<file path="config.mk">
export PLATFORM = asap7
export DESIGN_NAME = mem_stage
export DESIGN_NICKNAME = d
export VERILOG_FILES = /design/src/rtl/mem_stage.sv
export SDC_FILE = /design/constraint.sdc
export NUM_CORES = 1
export LEC_CHECK = 0
export BUFFER_PORTS_ARGS = -buffer_cell BUFx4_ASAP7_75t_R
export CAP_MARGIN = 20
export CELL_PAD_IN_SITES_DETAIL_PLACEMENT = 1
export CELL_PAD_IN_SITES_GLOBAL_PLACEMENT = 1
export CORE_MARGIN = 2.5
export CORE_UTILIZATION = 45
export CORNER = BC
export CTS_CLUSTER_SIZE = 12
export DETAILED_ROUTE_END_ITERATION = 8
export PLACE_DENSITY = 0.94
export SLEW_MARGIN = 25
export SYNTH_ARGS = -nofsm -noshare
export SYNTH_HDL_FRONTEND = slang
export SYNTH_SLANG_ARGS = --single-unit
</file>
<file path="constraint.sdc">
# times in ps, capacitances in fF
create_clock -name clk_i -period 362 [get_ports clk_i]
set_input_delay 36.2 -clock clk_i [delete_from_list [all_inputs] [get_ports clk_i]]
set_output_delay 36.2 -clock clk_i [all_outputs]
set_load 5 [all_outputs]
</file>
<file path="src/rtl/mem_stage.sv">
// Memory pipeline stage: issues load/store requests to data memory, aligns and
// extends load data, and stalls exe while an access is in flight.
module mem_stage #(
    parameter int unsigned TIMEOUT_CYCLES = 64,
    parameter int unsigned CNT_W          = 8
) (
    input  logic        clk_i,
    input  logic        rstn_i,
    input  logic        valid_i,
    input  logic        is_load_i,
    input  logic        is_store_i,
    input  logic [1:0]  mem_size_i,
    input  logic        mem_unsigned_i,
    input  logic [31:0] addr_i,
    input  logic [31:0] data_rs2_i,
    input  logic [4:0]  rd_i,
    input  logic        rd_we_i,
    output logic        stall_o,
    output logic        req_valid_o,
    input  logic        req_ready_i,
    output logic [31:0] req_addr_o,
    output logic        req_we_o,
    output logic [3:0]  req_wstrb_o,
    output logic [31:0] req_wdata_o,
    input  logic        rsp_valid_i,
    input  logic [31:0] rsp_rdata_i,
    output logic        wb_valid_o,
    output logic [4:0]  wb_rd_o,
    output logic        wb_we_o,
    output logic [31:0] wb_data_o,
    output logic        misaligned_o,
    output logic        bus_err_o
);

    typedef enum logic [1:0] {IDLE, REQ, WAIT_RSP} state_e;

    localparam int unsigned      LIMIT_INT  = (TIMEOUT_CYCLES == 0) ? 0 : TIMEOUT_CYCLES - 1;
    localparam logic [CNT_W-1:0] LIMIT      = CNT_W'(LIMIT_INT);
    localparam logic             TIMEOUT_EN = (TIMEOUT_CYCLES != 0);

    state_e           state_q, state_d;
    logic [CNT_W-1:0] cnt_q, cnt_d;

    logic [1:0]  size_q, size_d;
    logic        unsigned_q, unsigned_d;
    logic [31:0] addr_q, addr_d;
    logic [31:0] rs2_q, rs2_d;
    logic [4:0]  rd_q, rd_d;
    logic        rdWe_q, rdWe_d;
    logic        store_q, store_d;

    logic        wbValid_q, wbValid_d;
    logic [4:0]  wbRd_q, wbRd_d;
    logic        wbWe_q, wbWe_d;
    logic [31:0] wbData_q, wbData_d;
    logic        misaligned_q, misaligned_d;
    logic        busErr_q, busErr_d;

    logic        misalignedIn;
    logic        handshake;
    logic        timeoutHit;
    logic [1:0]  offset;
    logic [31:0] shifted;
    logic [31:0] loadData;
    logic [3:0]  wstrb;
    logic [31:0] wdata;

    assign offset       = addr_q[1:0];
    assign misalignedIn = ((mem_size_i == 2'b01) && addr_i[0]) ||
                          (mem_size_i[1] && (addr_i[1:0] != 2'b00));
    assign handshake    = req_valid_o && req_ready_i;
    assign timeoutHit   = TIMEOUT_EN && (cnt_q == LIMIT);

    // Load data is shifted down to the addressed lane, then sign- or zero-extended.
    assign shifted = rsp_rdata_i >> {offset, 3'b000};

    always_comb begin
        loadData = rsp_rdata_i;
        case (size_q)
            2'b00:   loadData = {{24{~unsigned_q & shifted[7]}}, shifted[7:0]};
            2'b01:   loadData = {{16{~unsigned_q & shifted[15]}}, shifted[15:0]};
            default: loadData = rsp_rdata_i;
        endcase
    end

    always_comb begin
        wstrb = 4'b1111;
        wdata = rs2_q;
        case (size_q)
            2'b00: begin
                wstrb = 4'b0001 << offset;
                wdata = {4{rs2_q[7:0]}};
            end
            2'b01: begin
                wstrb = 4'b0011 << offset;
                wdata = {2{rs2_q[15:0]}};
            end
            default: begin
                wstrb = 4'b1111;
                wdata = rs2_q;
            end
        endcase
    end

    assign stall_o     = (state_q != IDLE);
    assign req_valid_o = (state_q == REQ);
    assign req_addr_o  = req_valid_o ? {addr_q[31:2], 2'b00} : 32'h0;
    assign req_we_o    = req_valid_o & store_q;
    assign req_wstrb_o = req_valid_o ? wstrb : 4'h0;
    assign req_wdata_o = req_valid_o ? wdata : 32'h0;

    assign wb_valid_o   = wbValid_q;
    assign wb_rd_o      = wbRd_q;
    assign wb_we_o      = wbWe_q;
    assign wb_data_o    = wbData_q;
    assign misaligned_o = misaligned_q;
    assign bus_err_o    = busErr_q;

    // A completion in the timeout cycle wins over the abort.
    always_comb begin
        state_d      = state_q;
        cnt_d        = cnt_q;
        size_d       = size_q;
        unsigned_d   = unsigned_q;
        addr_d       = addr_q;
        rs2_d        = rs2_q;
        rd_d         = rd_q;
        rdWe_d       = rdWe_q;
        store_d      = store_q;
        wbValid_d    = 1'b0;
        wbRd_d       = 5'd0;
        wbWe_d       = 1'b0;
        wbData_d     = 32'h0;
        misaligned_d = 1'b0;
        busErr_d     = 1'b0;

        case (state_q)
            IDLE: begin
                if (valid_i) begin
                    size_d     = mem_size_i;
                    unsigned_d = mem_unsigned_i;
                    addr_d     = addr_i;
                    rs2_d      = data_rs2_i;
                    rd_d       = rd_i;
                    rdWe_d     = rd_we_i;
                    store_d    = is_store_i;
                    if (!is_load_i && !is_store_i) begin
                        wbValid_d = 1'b1;
                        wbRd_d    = rd_i;
                        wbWe_d    = rd_we_i && (rd_i != 5'd0);
                        wbData_d  = addr_i;
                    end else if (misalignedIn) begin
                        wbValid_d    = 1'b1;
                        wbRd_d       = rd_i;
                        misaligned_d = 1'b1;
                    end else begin
                        state_d = REQ;
                        cnt_d   = '0;
                    end
                end
            end
            REQ: begin
                cnt_d = cnt_q + 1'b1;
                if (handshake) begin
                    if (store_q) begin
                        state_d   = IDLE;
                        wbValid_d = 1'b1;
                        wbRd_d    = rd_q;
                    end else begin
                        state_d = WAIT_RSP;
                    end
                end else if (timeoutHit) begin
                    state_d   = IDLE;
                    wbValid_d = 1'b1;
                    wbRd_d    = rd_q;
                    busErr_d  = 1'b1;
                end
            end
            WAIT_RSP: begin
                cnt_d = cnt_q + 1'b1;
                if (rsp_valid_i) begin
                    state_d   = IDLE;
                    wbValid_d = 1'b1;
                    wbRd_d    = rd_q;
                    wbWe_d    = rdWe_q && (rd_q != 5'd0);
                    wbData_d  = loadData;
                end else if (timeoutHit) begin
                    state_d   = IDLE;
                    wbValid_d = 1'b1;
                    wbRd_d    = rd_q;
                    busErr_d  = 1'b1;
                end
            end
            default: state_d = IDLE;
        endcase
    end

    always_ff @(posedge clk_i or negedge rstn_i) begin
        if (!rstn_i) begin
            state_q      <= IDLE;
            cnt_q        <= '0;
            size_q       <= 2'b00;
            unsigned_q   <= 1'b0;
            addr_q       <= 32'h0;
            rs2_q        <= 32'h0;
            rd_q         <= 5'd0;
            rdWe_q       <= 1'b0;
            store_q      <= 1'b0;
            wbValid_q    <= 1'b0;
            wbRd_q       <= 5'd0;
            wbWe_q       <= 1'b0;
            wbData_q     <= 32'h0;
            misaligned_q <= 1'b0;
            busErr_q     <= 1'b0;
        end else begin
            state_q      <= state_d;
            cnt_q        <= cnt_d;
            size_q       <= size_d;
            unsigned_q   <= unsigned_d;
            addr_q       <= addr_d;
            rs2_q        <= rs2_d;
            rd_q         <= rd_d;
            rdWe_q       <= rdWe_d;
            store_q      <= store_d;
            wbValid_q    <= wbValid_d;
            wbRd_q       <= wbRd_d;
            wbWe_q       <= wbWe_d;
            wbData_q     <= wbData_d;
            misaligned_q <= misaligned_d;
            busErr_q     <= busErr_d;
        end
    end

endmodule

</file>
==> results.md, run 1 <==
- Run status: complete, no violations
- Count of buffers inserted at the top-level ports: 221
- CP startpoint kind: flip-flop
- RSZ-0062 raised after global routing: no
- Setup Skew: 3.337 ps
- Highest ir drop seen on vdd: 5176 uV
- Cell variety after synth: 36
- Final antenna diode count: 0
- Adder and majority cell fraction of the synthesized area: 0
- Clock latency of the later-clocked register in the worst-skew pair: 62 ps
- Simple-gate area share of the yosys netlist: 0.2068
- Crit path buf inv count: 2
- Number of clock sinks: 125
- Max-cap violation count: 0
- TritonCTS clock tree: done
- DP Cell Count: 1,112
- Xor-xnor portion of the synthesized cell area: 0
- Share of synthesized area occupied by flip-flops and latches: 0.4791
- Antenna Nets Post-Route: 0
- Most frequent cells in the layout: 222 x BUFx4, 125 x DFFASRHQNx1, 125 x TIEHIx1
- Worst path max stage delay: around 78 ps
- Post-DP HPWL: about 2500 um
- Area used by sequential logic in the layout: 47.39 sq um
- WP data required: 326 ps
- Yosys warning total: 1
- Count of state elements after synthesis: around 130
- Final layout net count: 1,203
- Vias in the first global route: 8,262
- M2 Routed Length: 1089 um
- Critical Path End Type: primary output
- Compound-Gate Fraction of Synth Area: 0.2431
- I/O pin count: ~220
- Worst hold-check path type: in2reg
- Combined global-route utilization of all metal layers: 0.1079
- Most instantiated flip-flop cell in the synthesis netlist: DFFASRHQNx1
- Area Growth Syn to Fin: 39.31%
- Total global routing overflow: 0
- Standby leakage power: 71.56 nW
- Total negative slack: 0 ps
- Cell at the root of the clock tree: BUFx4
- First DRT Iteration DRCs: 346
- Clock buffer depth: 2
- Gpl congestion: 0.5399
- Maximum operating frequency: around 2.9 GHz
- Amount of wire on M4 after detailed routing: 548 um
- Routed length per placed instance: 2.971 um
- Slew margin rel.: 0.4060
- CTS H-Tree Depth: 4
- Die height: 19.83 um
- Length of routed M3 wiring: 1737 um
- Initial standard-cell utilization of the core: 0.4602
- Pin count of the biggest net entering global routing: 75
- Top Layer Used: M5
- Final worst setup slack: ~18 ps
- Fin cells: 1,212
- Clock transition at the registers of the reported paths: 13 ps
- Drc violations: 0
- Core Box Area: 214.9 sq um
- DRT Pass-1 Iters: 4
- Final wirelength: 3601 um
- Standard-cell rows: 54
- Largest fanout on the critical path: 44
- Setup violations, final: 0
- Critical path's slowest cell: DFFASRHQNx1
- Critical path, cell by cell: NAND2x2 > BUFx3 > NOR2x1 > BUFx4
- Most frequent standard cell in the layout excluding fill and tap cells: BUFx4
- Crit path max-delay family: flip-flops
- Crit path arrival time: 308 ps
- Floorplan die area: between 300 and 400 sq um
- Fraction of the cycle the final worst path needs: 0.9512
- Post-place setup slack: roughly 100 ps
- Utilization after layout: 0.6411
- Area occupied by multi-input gates: ~45 sq um
- Gate Count Post-Synth: 700
- Die Span X: 19.83 um
- Number of buffers inserted during clock tree synthesis: 17
- Final hold violation count: 0
- Power density cells: 15,130 nW/um^2
- Global-route wire length before repair: a little over 5000 um
- Fraction of layout cells with a size suffix above 1: 0.4230
- Minimum clock period: 344.3 ps
- Final-layout fill cell count: 1,617
- Vias per std cell: 7.233
- Pins over their slew limit: 0
- Synth async-reset ratio: 1.000
- Cell area after synthesis: just under 100 sq um
- Main combinational cell family by area after synthesis: compound AO/OA/AOI/OAI gates
- Syn_area_per_cell: 0.1413 sq um
- Pin slew with the least headroom to its limit: roughly 190 ps
- Setup CP Type: reg2out
- Via count: just under 9,000
-- worst register-to-register path: stages (launching register included) --
cell and delay, ps:
DFFASRHQNx1 79, AND3x4 61, AND2x2 65, AO32x1 43
OR2x2 15
-- timing repair --
action,in CTS,in global routing
hold endpoints to repair,79,3
setup buffers,0,0
hold buffers,67,1
gates resized for setup,0,0
-- per-layer routing --
layer | track usage | up-vias
M1 | - | 3054
M2 | 0.2112 | 4794
M3 | 0.2185 | 777
M4 | 0.05824 | 141
M5 | 0.04054 | 0
M6 | 0 | 0
M7 | 0 | -
-- final timing paths --
| check | slack [ps] | startpoint | to | cells after the start |
|---|---|---|---|---|
| max | 18 | state_q[1] | req_addr_o[13] | 4 |
| min | 3 | data_rs2_i[20] | rs2_q[20] | 3 |
| max reg2reg | 84 | state_q[1] | wb_data_o[30] | 4 |
| min reg2reg | 48 | rdWe_q | rdWe_q | 2 |
| max in group asynchronous | 261 | rstn_i | wb_data_o[9] | 4 |
| min in group asynchronous | 9 | rstn_i | rs2_q[21] | 3 |
-- final cells by class --
| class | instances | area share |
|---|---|---|
| timing repair buffer | 298 | 0.2066 |
| inverter | 72 | 0.02307 |
| clock inverter | 10 | 0.006560 |
| clock buffer | 22 | 0.03248 |
| sequential | 125 | 0.3439 |
| tie | 127 | 0.04031 |
| tap | 108 | 0.02285 |
| multi-input combinational | 450 | 0.3242 |
-- through the flow --
stage                     hold slack (ps)  total power [mW]  cell area, sq um
after global routing                1.356             2.135             137.8
after floorplan                     19.30             1.225             104.4
after CTS                           1.926             2.065             137.7
after global placement              47.68             1.429             127.5
after detailed placement            48.19             1.441             127.5
final                               3.055             2.085             137.8
-- cell usage after synthesis (all sizes together) (4+ instances only) --
| cell type | count | area, sq um |
|---|---|---|
| AND2 | 37 | 3.237 |
| AND3 | 11 | 0.9623 |
| AO21 | 93 | 8.136 |
| AO221 | 10 | 1.473 |
| AO32 | 41 | 4.855 |
| AOI21 | 4 | 0.4666 |
| AOI211 | 10 | 1.750 |
| BUF | 51 | 3.762 |
| DFFASRHQN | 125 | 47.39 |
| INV | 72 | 3.178 |
| NAND2 | 34 | 2.974 |
| NOR2 | 100 | 8.806 |
| OA21 | 16 | 1.633 |
| OA211 | 30 | 3.499 |
| OAI22 | 7 | 1.021 |
| OR2 | 36 | 3.149 |
| OR3 | 7 | 0.6707 |
-- power breakdown --
group,switching (mW),internal (mW)
Combinational,0.448,0.381
Clock,0.250,0.364
Sequential,0.102,0.539
-- registers in the layout (all words and copies together) (netlist names) --
signal	count
store_q	1
state_q	2
size_q	2
wb_data_o	32
rd_q	5
cnt_q	8
bus_err_o	1
addr_q	32
wb_valid_o	1
rdWe_q	1
wb_we_o	1
misaligned_o	1
unsigned_q	1
wb_rd_o	5
rs2_q	32
-- cells by family (layout without fill, tap and decap cells) --
kind of cell / Yosys count / count (layout)
flops: 125 / 125
other cells: 2 / 127
simple gates: 231 / 231
buf+inv: 123 / 402
compound gates: 219 / 219
Power figures use the tool's default switching activity.
==> run 2: changes to the inputs <==
--- a/config.mk
+++ b/config.mk
@@ -6,15 +6,14 @@
 export NUM_CORES = 1
 export LEC_CHECK = 0
 export BUFFER_PORTS_ARGS = -buffer_cell BUFx4_ASAP7_75t_R
-export CAP_MARGIN = 20
 export CELL_PAD_IN_SITES_DETAIL_PLACEMENT = 1
 export CELL_PAD_IN_SITES_GLOBAL_PLACEMENT = 1
 export CORE_MARGIN = 2.5
-export CORE_UTILIZATION = 45
+export CORE_UTILIZATION = 38
 export CORNER = BC
 export CTS_CLUSTER_SIZE = 12
 export DETAILED_ROUTE_END_ITERATION = 8
-export PLACE_DENSITY = 0.94
+export PLACE_DENSITY = 0.85
 export SLEW_MARGIN = 25
 export SYNTH_ARGS = -nofsm -noshare
 export SYNTH_HDL_FRONTEND = slang
==> constraint.sdc (replaced) <==
# times in ps, capacitances in fF
create_clock -name clk_i -period 312 [get_ports clk_i]
set_input_delay 31.2 -clock clk_i [delete_from_list [all_inputs] [get_ports clk_i]]
set_output_delay 31.2 -clock clk_i [all_outputs]
set_load 5 [all_outputs]
==> run 2 against run 1 <==
  * Largest power group unchanged
  * Clock skew rose by 0.35 ps
  * Flip-flop and latch count unchanged
  * Wire length up 1.1%
  * Power increased by 17%
  * The flow now finishes with violations (setup timing)
  * Critical path depth rose by 1
  * Combinational power up 20%
  * Cell count increased by 7.7%
==> results.md, run 2 (same netlist as run 1, synthesis figures left out) <==
- CTS H-Tree Depth: 4 (unchanged)
- Setup violations, final: 18 (+18)
- Sw Ratio: 0.3847 (+0.001113)
- Critical path, cell by cell: INVx2 > NAND2x2 > BUFx6f > NOR2x1 > BUFx4
- Fin cells: 1,305 (+7.7%)
- Endpoint of the lowest-slack register-to-register path: wb_data_o[20]
- Largest fanout on the critical path: 44 (unchanged)
- Routed length per placed instance: 2.789 um (-6.1%)
- M2 layer usage reported by global route: 0.1862 (-0.02500)
- Final antenna diode count: 0 (unchanged)
- Most frequent standard cell in the layout excluding fill and tap cells: BUFx4
- Final worst setup slack: -6.794 ps (-24.45 ps)
- Gpl congestion: 0.5836 (+8.1%)
- WP data required: 281 ps (-45 ps)
- Antenna Nets Post-Route: 0 (unchanged)
- Minimum clock period: 318.8 ps
- Initial standard-cell utilization of the core: 0.3858 (-0.07433)
- Die height: 21.13 um (+6.6%)
- Comb power frac: 0.409 (+0.011)
- Critical path origin: state_q[0]
- Count of buffers inserted at the top-level ports: 221 (unchanged)
- I/O pin count: 224 (unchanged)
- Vias in the first global route: 8,590 (+4.0%)
- M3 Track Usage GR: 0.1895 (-0.02901)
- TritonCTS clock tree: done
- CP startpoint kind: flip-flop
- Crit path buf inv count: 3 (+1)
- Crit path max-delay family: buffers and inverters
- Fraction of layout cells with a size suffix above 1: 0.4650 (+0.04203)
- Share of total power in the clock network: 0.289 (-0.006)
- Critical path's slowest cell: DFFASRHQNx1
- Final layout net count: 1,286 (+6.9%)
- Cell at the root of the clock tree: BUFx4
- Standard-cell rows: 59 (+9.3%)
- Pin slew with the least headroom to its limit: 229.7 ps (+39.61 ps)
- Floorplan die area: 446.6 sq um (+14%)
- First DRT Iteration DRCs: 298 (-14%)
- Pins over their slew limit: 0 (unchanged)
- Worst Hold Slack: 3.452 ps (+0.3974 ps)
- Switching power summed over all nets: 0.9385 mW (+17%)
- Fraction of the cycle the final worst path needs: 1.022
- Drc violations: 0 (unchanged)
- Setup CP Type: reg2out
- Violations in the final reports: setup timing
- Vias per std cell: 6.908 (-4.5%)
- Setup slack, reg-to-reg: 72 ps (-12 ps)
- Clock buffer depth: 2 (unchanged)
- Core Box Area: 256.3 sq um (+19%)
- Maximum operating frequency: 3.137 GHz
- Worst path max stage delay: 52 ps (-26 ps)
- Internal power component: 1.501 mW (+17%)
- M4 Track Usage GR: 0.05609 (-0.002150)
- Post-DP HPWL: 2596 um (+4.3%)
- Clock transition at the registers of the reported paths: 13 ps (about the same)
- Total negative slack: -65.34 ps (-65.34 ps)
- Total global routing overflow: 0 (unchanged)
- Slew margin rel.: 0.2822 (-0.1238)
- Via count: 9,015 (+2.8%)
- Setup Skew: 3.688 ps (+0.3513 ps)
- Clock latency of the later-clocked register in the worst-skew pair: 63 ps (about the same)
- Combined global-route utilization of all metal layers: 0.09497 (-0.01289)
- Crit path arrival time: 288 ps (-21 ps)
- Seq pwr share: 0.302 (-0.006)
- Number of buffers inserted during clock tree synthesis: 17 (unchanged)
- Number of clock sinks: 125 (unchanged)
- DP Cell Count: 1,126 (+1.3%)
- Run status: complete, but fails checks
- Area Growth Syn to Fin: 46.85%
- Most frequent cells in the layout: 222 x BUFx4, 140 x BUFx2, 125 x DFFASRHQNx1, 125 x TIEHIx1, 97 x NOR2x1
- Logic depth of the worst path, buffers included: 5 (+1)
- Post-layout total power: 2.439 mW (+17%)
- Die Span X: 21.13 um (+6.6%)
- Global-route wire length before repair: 5301 um (+2.0%)
- Start of the worst register-to-register path: size_q[0]
- Standby leakage power: 75.91 nW (+6.1%)
- Worst-case reg-to-reg path depth: 5 (+1)
- Power density cells: 16,790 nW/um^2 (+11%)
- Most used routing layer in global routing: M3
- Final hold violation count: 0 (unchanged)
- Max-cap violation count: 0 (unchanged)
- Pin count of the biggest net entering global routing: 84 (+12%)
- CP Capture Point: req_addr_o[24]
- Final wirelength: 3640 um (+1.1%)
- Worst hold-check path type: in2reg
- DRT Pass-1 Iters: 4 (unchanged)
- Highest ir drop seen on vdd: 4820 uV (-6.9%)
- Critical Path End Type: primary output
## run 2: changes by cell type in the layout (fill, tap and decap cells not counted), sizes merged
cell and delta:
BUF +82, CKINVDC +3, INV -2
## run 2: layer usage
metal	share of wire	wire, um	up-vias
M1	-	-	3220
M2	0.33	1193	5003
M3	0.48	1747	642
M4	0.14	506	150
M5	0.053	194	0
M6	0	0	0
M7	0	0	-
## run 2: repair_timing
action / in CTS / in global routing
hold buffers: 134 / 6
endpoints found under the setup margin: 16 / 49
resized for setup: 0 / 2
hold endpoints to repair: 105 / 32
setup buffers: 1 / 5
## run 2: how the worst min path moves through the flow
| stage | to | slack (ps) | startpoint | cells after the start |
|---|---|---|---|---|
| floorplan | addr_q[0] | 14 | rstn_i | 0 |
| global placement | rdWe_q | 48 | rdWe_q | 2 |
| detailed placement | rdWe_q | 48 | rdWe_q | 2 |
| CTS | addr_q[23] | 0.4 | addr_i[23] | 3 |
| global route | wb_data_o[15] | 0.4 | rsp_rdata_i[15] | 3 |
| finish | wb_data_o[10] | 3 | rsp_rdata_i[10] | 3 |
## run 2: worst register-to-register path, stage delays in order (launching register included)
cell         delay [ps]
DFFASRHQNx1          66
INVx2                36
AND3x1               37
AO32x1               27
OA211x2              35
OR2x2                26
## run 2: metrics by stage
stage	util	setup slack, ps	instance area (sq um)
6_report	0.5666	-6.794	145.2
5_1_grt	0.5666	-10.27	145.2
4_1_cts	0.5615	1.053	143.9
3_5_place_dp	0.4997	65.67	128.1
3_3_place_gp	0.4997	70.46	128.1
2_1_floorplan	-	100.4	104.4
## run 2: cell type report
cell class	instances	area, sq um
tap	118	3.441
clock inverter	11	1.735
clock buffer	21	4.243
inverter	72	3.178
tie	127	5.555
fill	1882	111.1
multi-input combinational	450	44.79
sequential	125	47.39
timing repair buffer	381	34.92
## run 2: power by group through the flow
stage,sequential [mW],clock (mW),combinational [mW]
2_1_floorplan,0.719,0,0.702
3_3_place_gp,0.745,0,0.926
3_5_place_dp,0.747,0,0.934
4_1_cts,0.737,0.708,0.977
6_report,0.737,0.706,0.997
5_1_grt,0.743,0.729,1.03
==> run 3: changes to the inputs <==
==> config.mk (replaced) <==
export PLATFORM = asap7
export DESIGN_NAME = mem_stage
export DESIGN_NICKNAME = d
export VERILOG_FILES = /design/src/rtl/mem_stage.sv
export SDC_FILE = /design/constraint.sdc
export NUM_CORES = 1
export LEC_CHECK = 0
export BUFFER_PORTS_ARGS = -buffer_cell BUFx4_ASAP7_75t_R
export CORE_MARGIN = 2.5
export CORE_UTILIZATION = 45
export CORNER = BC
export CTS_CLUSTER_SIZE = 12
export DETAILED_ROUTE_END_ITERATION = 8
export PLACE_DENSITY = 0.8
export SLEW_MARGIN = 25
export SYNTH_ARGS = -nofsm -noshare
export SYNTH_HDL_FRONTEND = slang
export SYNTH_SLANG_ARGS = --single-unit
==> run 3 against run 2 <==
  * The flow now finishes without violations
  * Cell count is 1.4% lower
  * Sequential share of layout area rose by 0.44 points
  * Count of clock-buffer cells in the layout grew 2
  * Critical path depth is 1 lower
  * Worst hold slack is essentially flat
  * Global-route usage shrank 0.20 points
  * Sequential power hardly changed
  * Largest cell class unchanged
  * Largest power group unchanged
==> results.md, run 3 (same netlist as run 1, synthesis figures left out) <==
- Run status: complete, no violations
- Logic depth of the worst path, buffers included: 4 (-1)
- Final hold violation count: 0 (unchanged)
- Minimum clock period: 295.1 ps (-23.67 ps)
- Gpl congestion: 0.5659 (-3.0%)
- DRT Pass-1 Iters: 4 (unchanged)
- Number of clock sinks: 125 (unchanged)
- Number of buffers inserted during clock tree synthesis: 17 (unchanged)
- Worst path max stage delay: 67 ps (+15 ps)
- Global-route wire length before repair: 4563 um (-14%)
- Area Growth Syn to Fin: 44.88%
- Floorplan die area: 393.0 sq um (-12%)
- Most frequent standard cell in the layout excluding fill and tap cells: BUFx4
- Count of buffers inserted at the top-level ports: 221 (unchanged)
- DP Cell Count: 1,114 (-1.1%)
- M4 Track Usage GR: 0.06183 (+0.005741)
- Seq pwr share: 0.308 (+0.006)
- Routed length per placed instance: 2.423 um (-13%)
- Highest ir drop seen on vdd: 5136 uV (+6.6%)
- Vias in the first global route: 7,964 (-7.3%)
- Power density cells: 16,640 nW/um^2 (-0.94%)
- Core Box Area: 214.9 sq um (-16%)
- Setup violations, final: 0 (-18)
- Drc violations: 0 (unchanged)
- Antenna Nets Post-Route: 0 (unchanged)
- Vias per std cell: 6.802 (-1.5%)
- Total negative slack: 0 ps (+65.34 ps)
- Crit path max-delay family: buffers and inverters
- Critical Path End Type: primary output
- Clock buffer depth: 2 (unchanged)
- Crit path buf inv count: 2 (-1)
- Comb power frac: 0.407 (-0.002)
- Internal power component: 1.506 mW (+0.32%)
- Clock latency of the later-clocked register in the worst-skew pair: 63 ps (about the same)
- Pin count of the biggest net entering global routing: 70 (-17%)
- Clock transition at the registers of the reported paths: 12 ps (about the same)
- Final layout net count: 1,279 (-0.54%)
- Standard-cell rows: 54 (-8.5%)
- Layout Cell Area excl Fill: 143.3 sq um (-1.3%)
- Via count: 8,754 (-2.9%)
- Crit path arrival time: 264 ps (-24 ps)
- Share of total power in the clock network: 0.285 (-0.004)
- Cell at the root of the clock tree: BUFx4
- Placed inst area: 127.6 sq um (-0.36%)
- WP data required: 281 ps (about the same)
- Total global routing overflow: 0 (unchanged)
- Setup CP Type: reg2out
- First DRT Iteration DRCs: 318 (+6.7%)
- Final-layout fill cell count: 1,072 (-43%)
- Sw Ratio: 0.3685 (-0.01625)
- CP startpoint kind: flip-flop
- Combined global-route utilization of all metal layers: 0.09296 (-0.002007)
- Standby leakage power: 75.12 nW (-1.1%)
- Die height: 19.83 um (-6.2%)
- M3 Track Usage GR: 0.1681 (-0.02144)
- Pin slew with the least headroom to its limit: 164.8 ps (-64.92 ps)
- Fin cells: 1,287 (-1.4%)
- Post-DP HPWL: 2316 um (-11%)
- Initial standard-cell utilization of the core: 0.4602 (+0.07433)
- Critical path, cell by cell: INVx1 > OA21x2 > NOR2x1 > BUFx4
- TritonCTS clock tree: done
- M2 layer usage reported by global route: 0.2000 (+0.01378)
- Worst hold-check path type: in2reg
- Critical path's slowest cell: DFFASRHQNx1
- CTS H-Tree Depth: 4 (unchanged)
- Worst-case reg-to-reg path depth: 5 (unchanged)
- Hold path cells: 3 (unchanged)
- Final wirelength: 3119 um (-14%)
- Largest fanout on the critical path: 15 (-66%)
- Most frequent cells in the layout: 222 x BUFx4, 139 x BUFx2, 125 x DFFASRHQNx1, 125 x TIEHIx1, 99 x NOR2x1
- I/O pin count: 224 (unchanged)
- Fraction of the cycle the final worst path needs: 0.9459 (-0.07586)
- RSZ-0062 raised after global routing: no
- Max-cap violation count: 0 (unchanged)
- Die Span X: 19.83 um (-6.2%)
- Fraction of layout cells with a size suffix above 1: 0.4614 (-0.003630)
- Final antenna diode count: 0 (unchanged)
- Switching power summed over all nets: 0.8786 mW (-6.4%)
- Slew margin rel.: 0.4851 (+0.2029)
- Pins over their slew limit: 0 (unchanged)
- Maximum operating frequency: 3.388 GHz (+8.0%)
- Most used routing layer in global routing: M2
- Setup Skew: 5.633 ps (+1.944 ps)
## run 3: changes by cell type in the layout (fill, tap and decap cells not counted), moves of 2 or more
cell	delta
BUFx3	-4
CKINVDCx5p33	-3
INVx3	+4
INVx5	-5
NOR2x1	+2
NOR2x2	-2
## run 3: power by group through the flow
stage                     Clock [mW]  Combinational [mW]  Sequential, mW
after global routing           0.706                1.01           0.742
after detailed placement           0               0.913           0.750
after global placement             0               0.907           0.749
after CTS                      0.683               0.950           0.742
final                          0.679               0.970           0.735
after floorplan                    0               0.702           0.719
## run 3: worst paths after layout
kind,startpoint,endpoint,slack [ps]
max reg2reg,state_q[1],rs2_q[3],59
max in group asynchronous,rstn_i,wb_data_o[23],192
min in group asynchronous,rstn_i,rs2_q[20],12
min,rd_i[3],wb_rd_o[3],3
min reg2reg,rdWe_q,rdWe_q,48
max,addr_q[1],req_wstrb_o[0],17
## run 3: stage by stage
step,total power [mW],hold WS (ps),worst slack (ps),util
floorplan,1.422,14.30,100.4,-
global placement,1.656,47.62,65.97,0.5938
detailed placement,1.663,47.82,61.53,0.5938
CTS,2.375,0.1944,3.889,0.6600
global route,2.456,0.4023,5.853,0.6667
finish,2.384,3.436,16.88,0.6667
## run 3: cell type report
cell class                 count  area [sq um]  area share
inverter                      72         3.193     0.02228
multi-input combinational    450         44.73      0.3121
tap                          108         3.149     0.02198
timing repair buffer         374         34.10      0.2380
clock inverter                 8        0.6415    0.004477
clock buffer                  23         4.549     0.03174
tie                          127         5.555     0.03876
sequential                   125         47.39      0.3307
## run 3: worst reg2reg max path: stages, from the launching register on
cell and delay (ps):
DFFASRHQNx1 52, BUFx3 22, AND3x4 40, BUFx6f 40, AND2x2 69, AO21x1 12
## run 3: timing repair
| item | CTS | global route |
|---|---|---|
| endpoints found under the setup margin | 8 | 16 |
| endpoints found under the hold margin | 116 | 23 |
| gates resized for setup | 1 | 1 |
| hold buffers | 123 | 15 |
| setup buffers | 0 | 4 |
## run 3: metal layers
metal	wire length [um]	vias up
M2	1061	4656
M1	-	3205
M4	550	113
M3	1350	776
M6	0	0
M5	155	4
M7	0	-
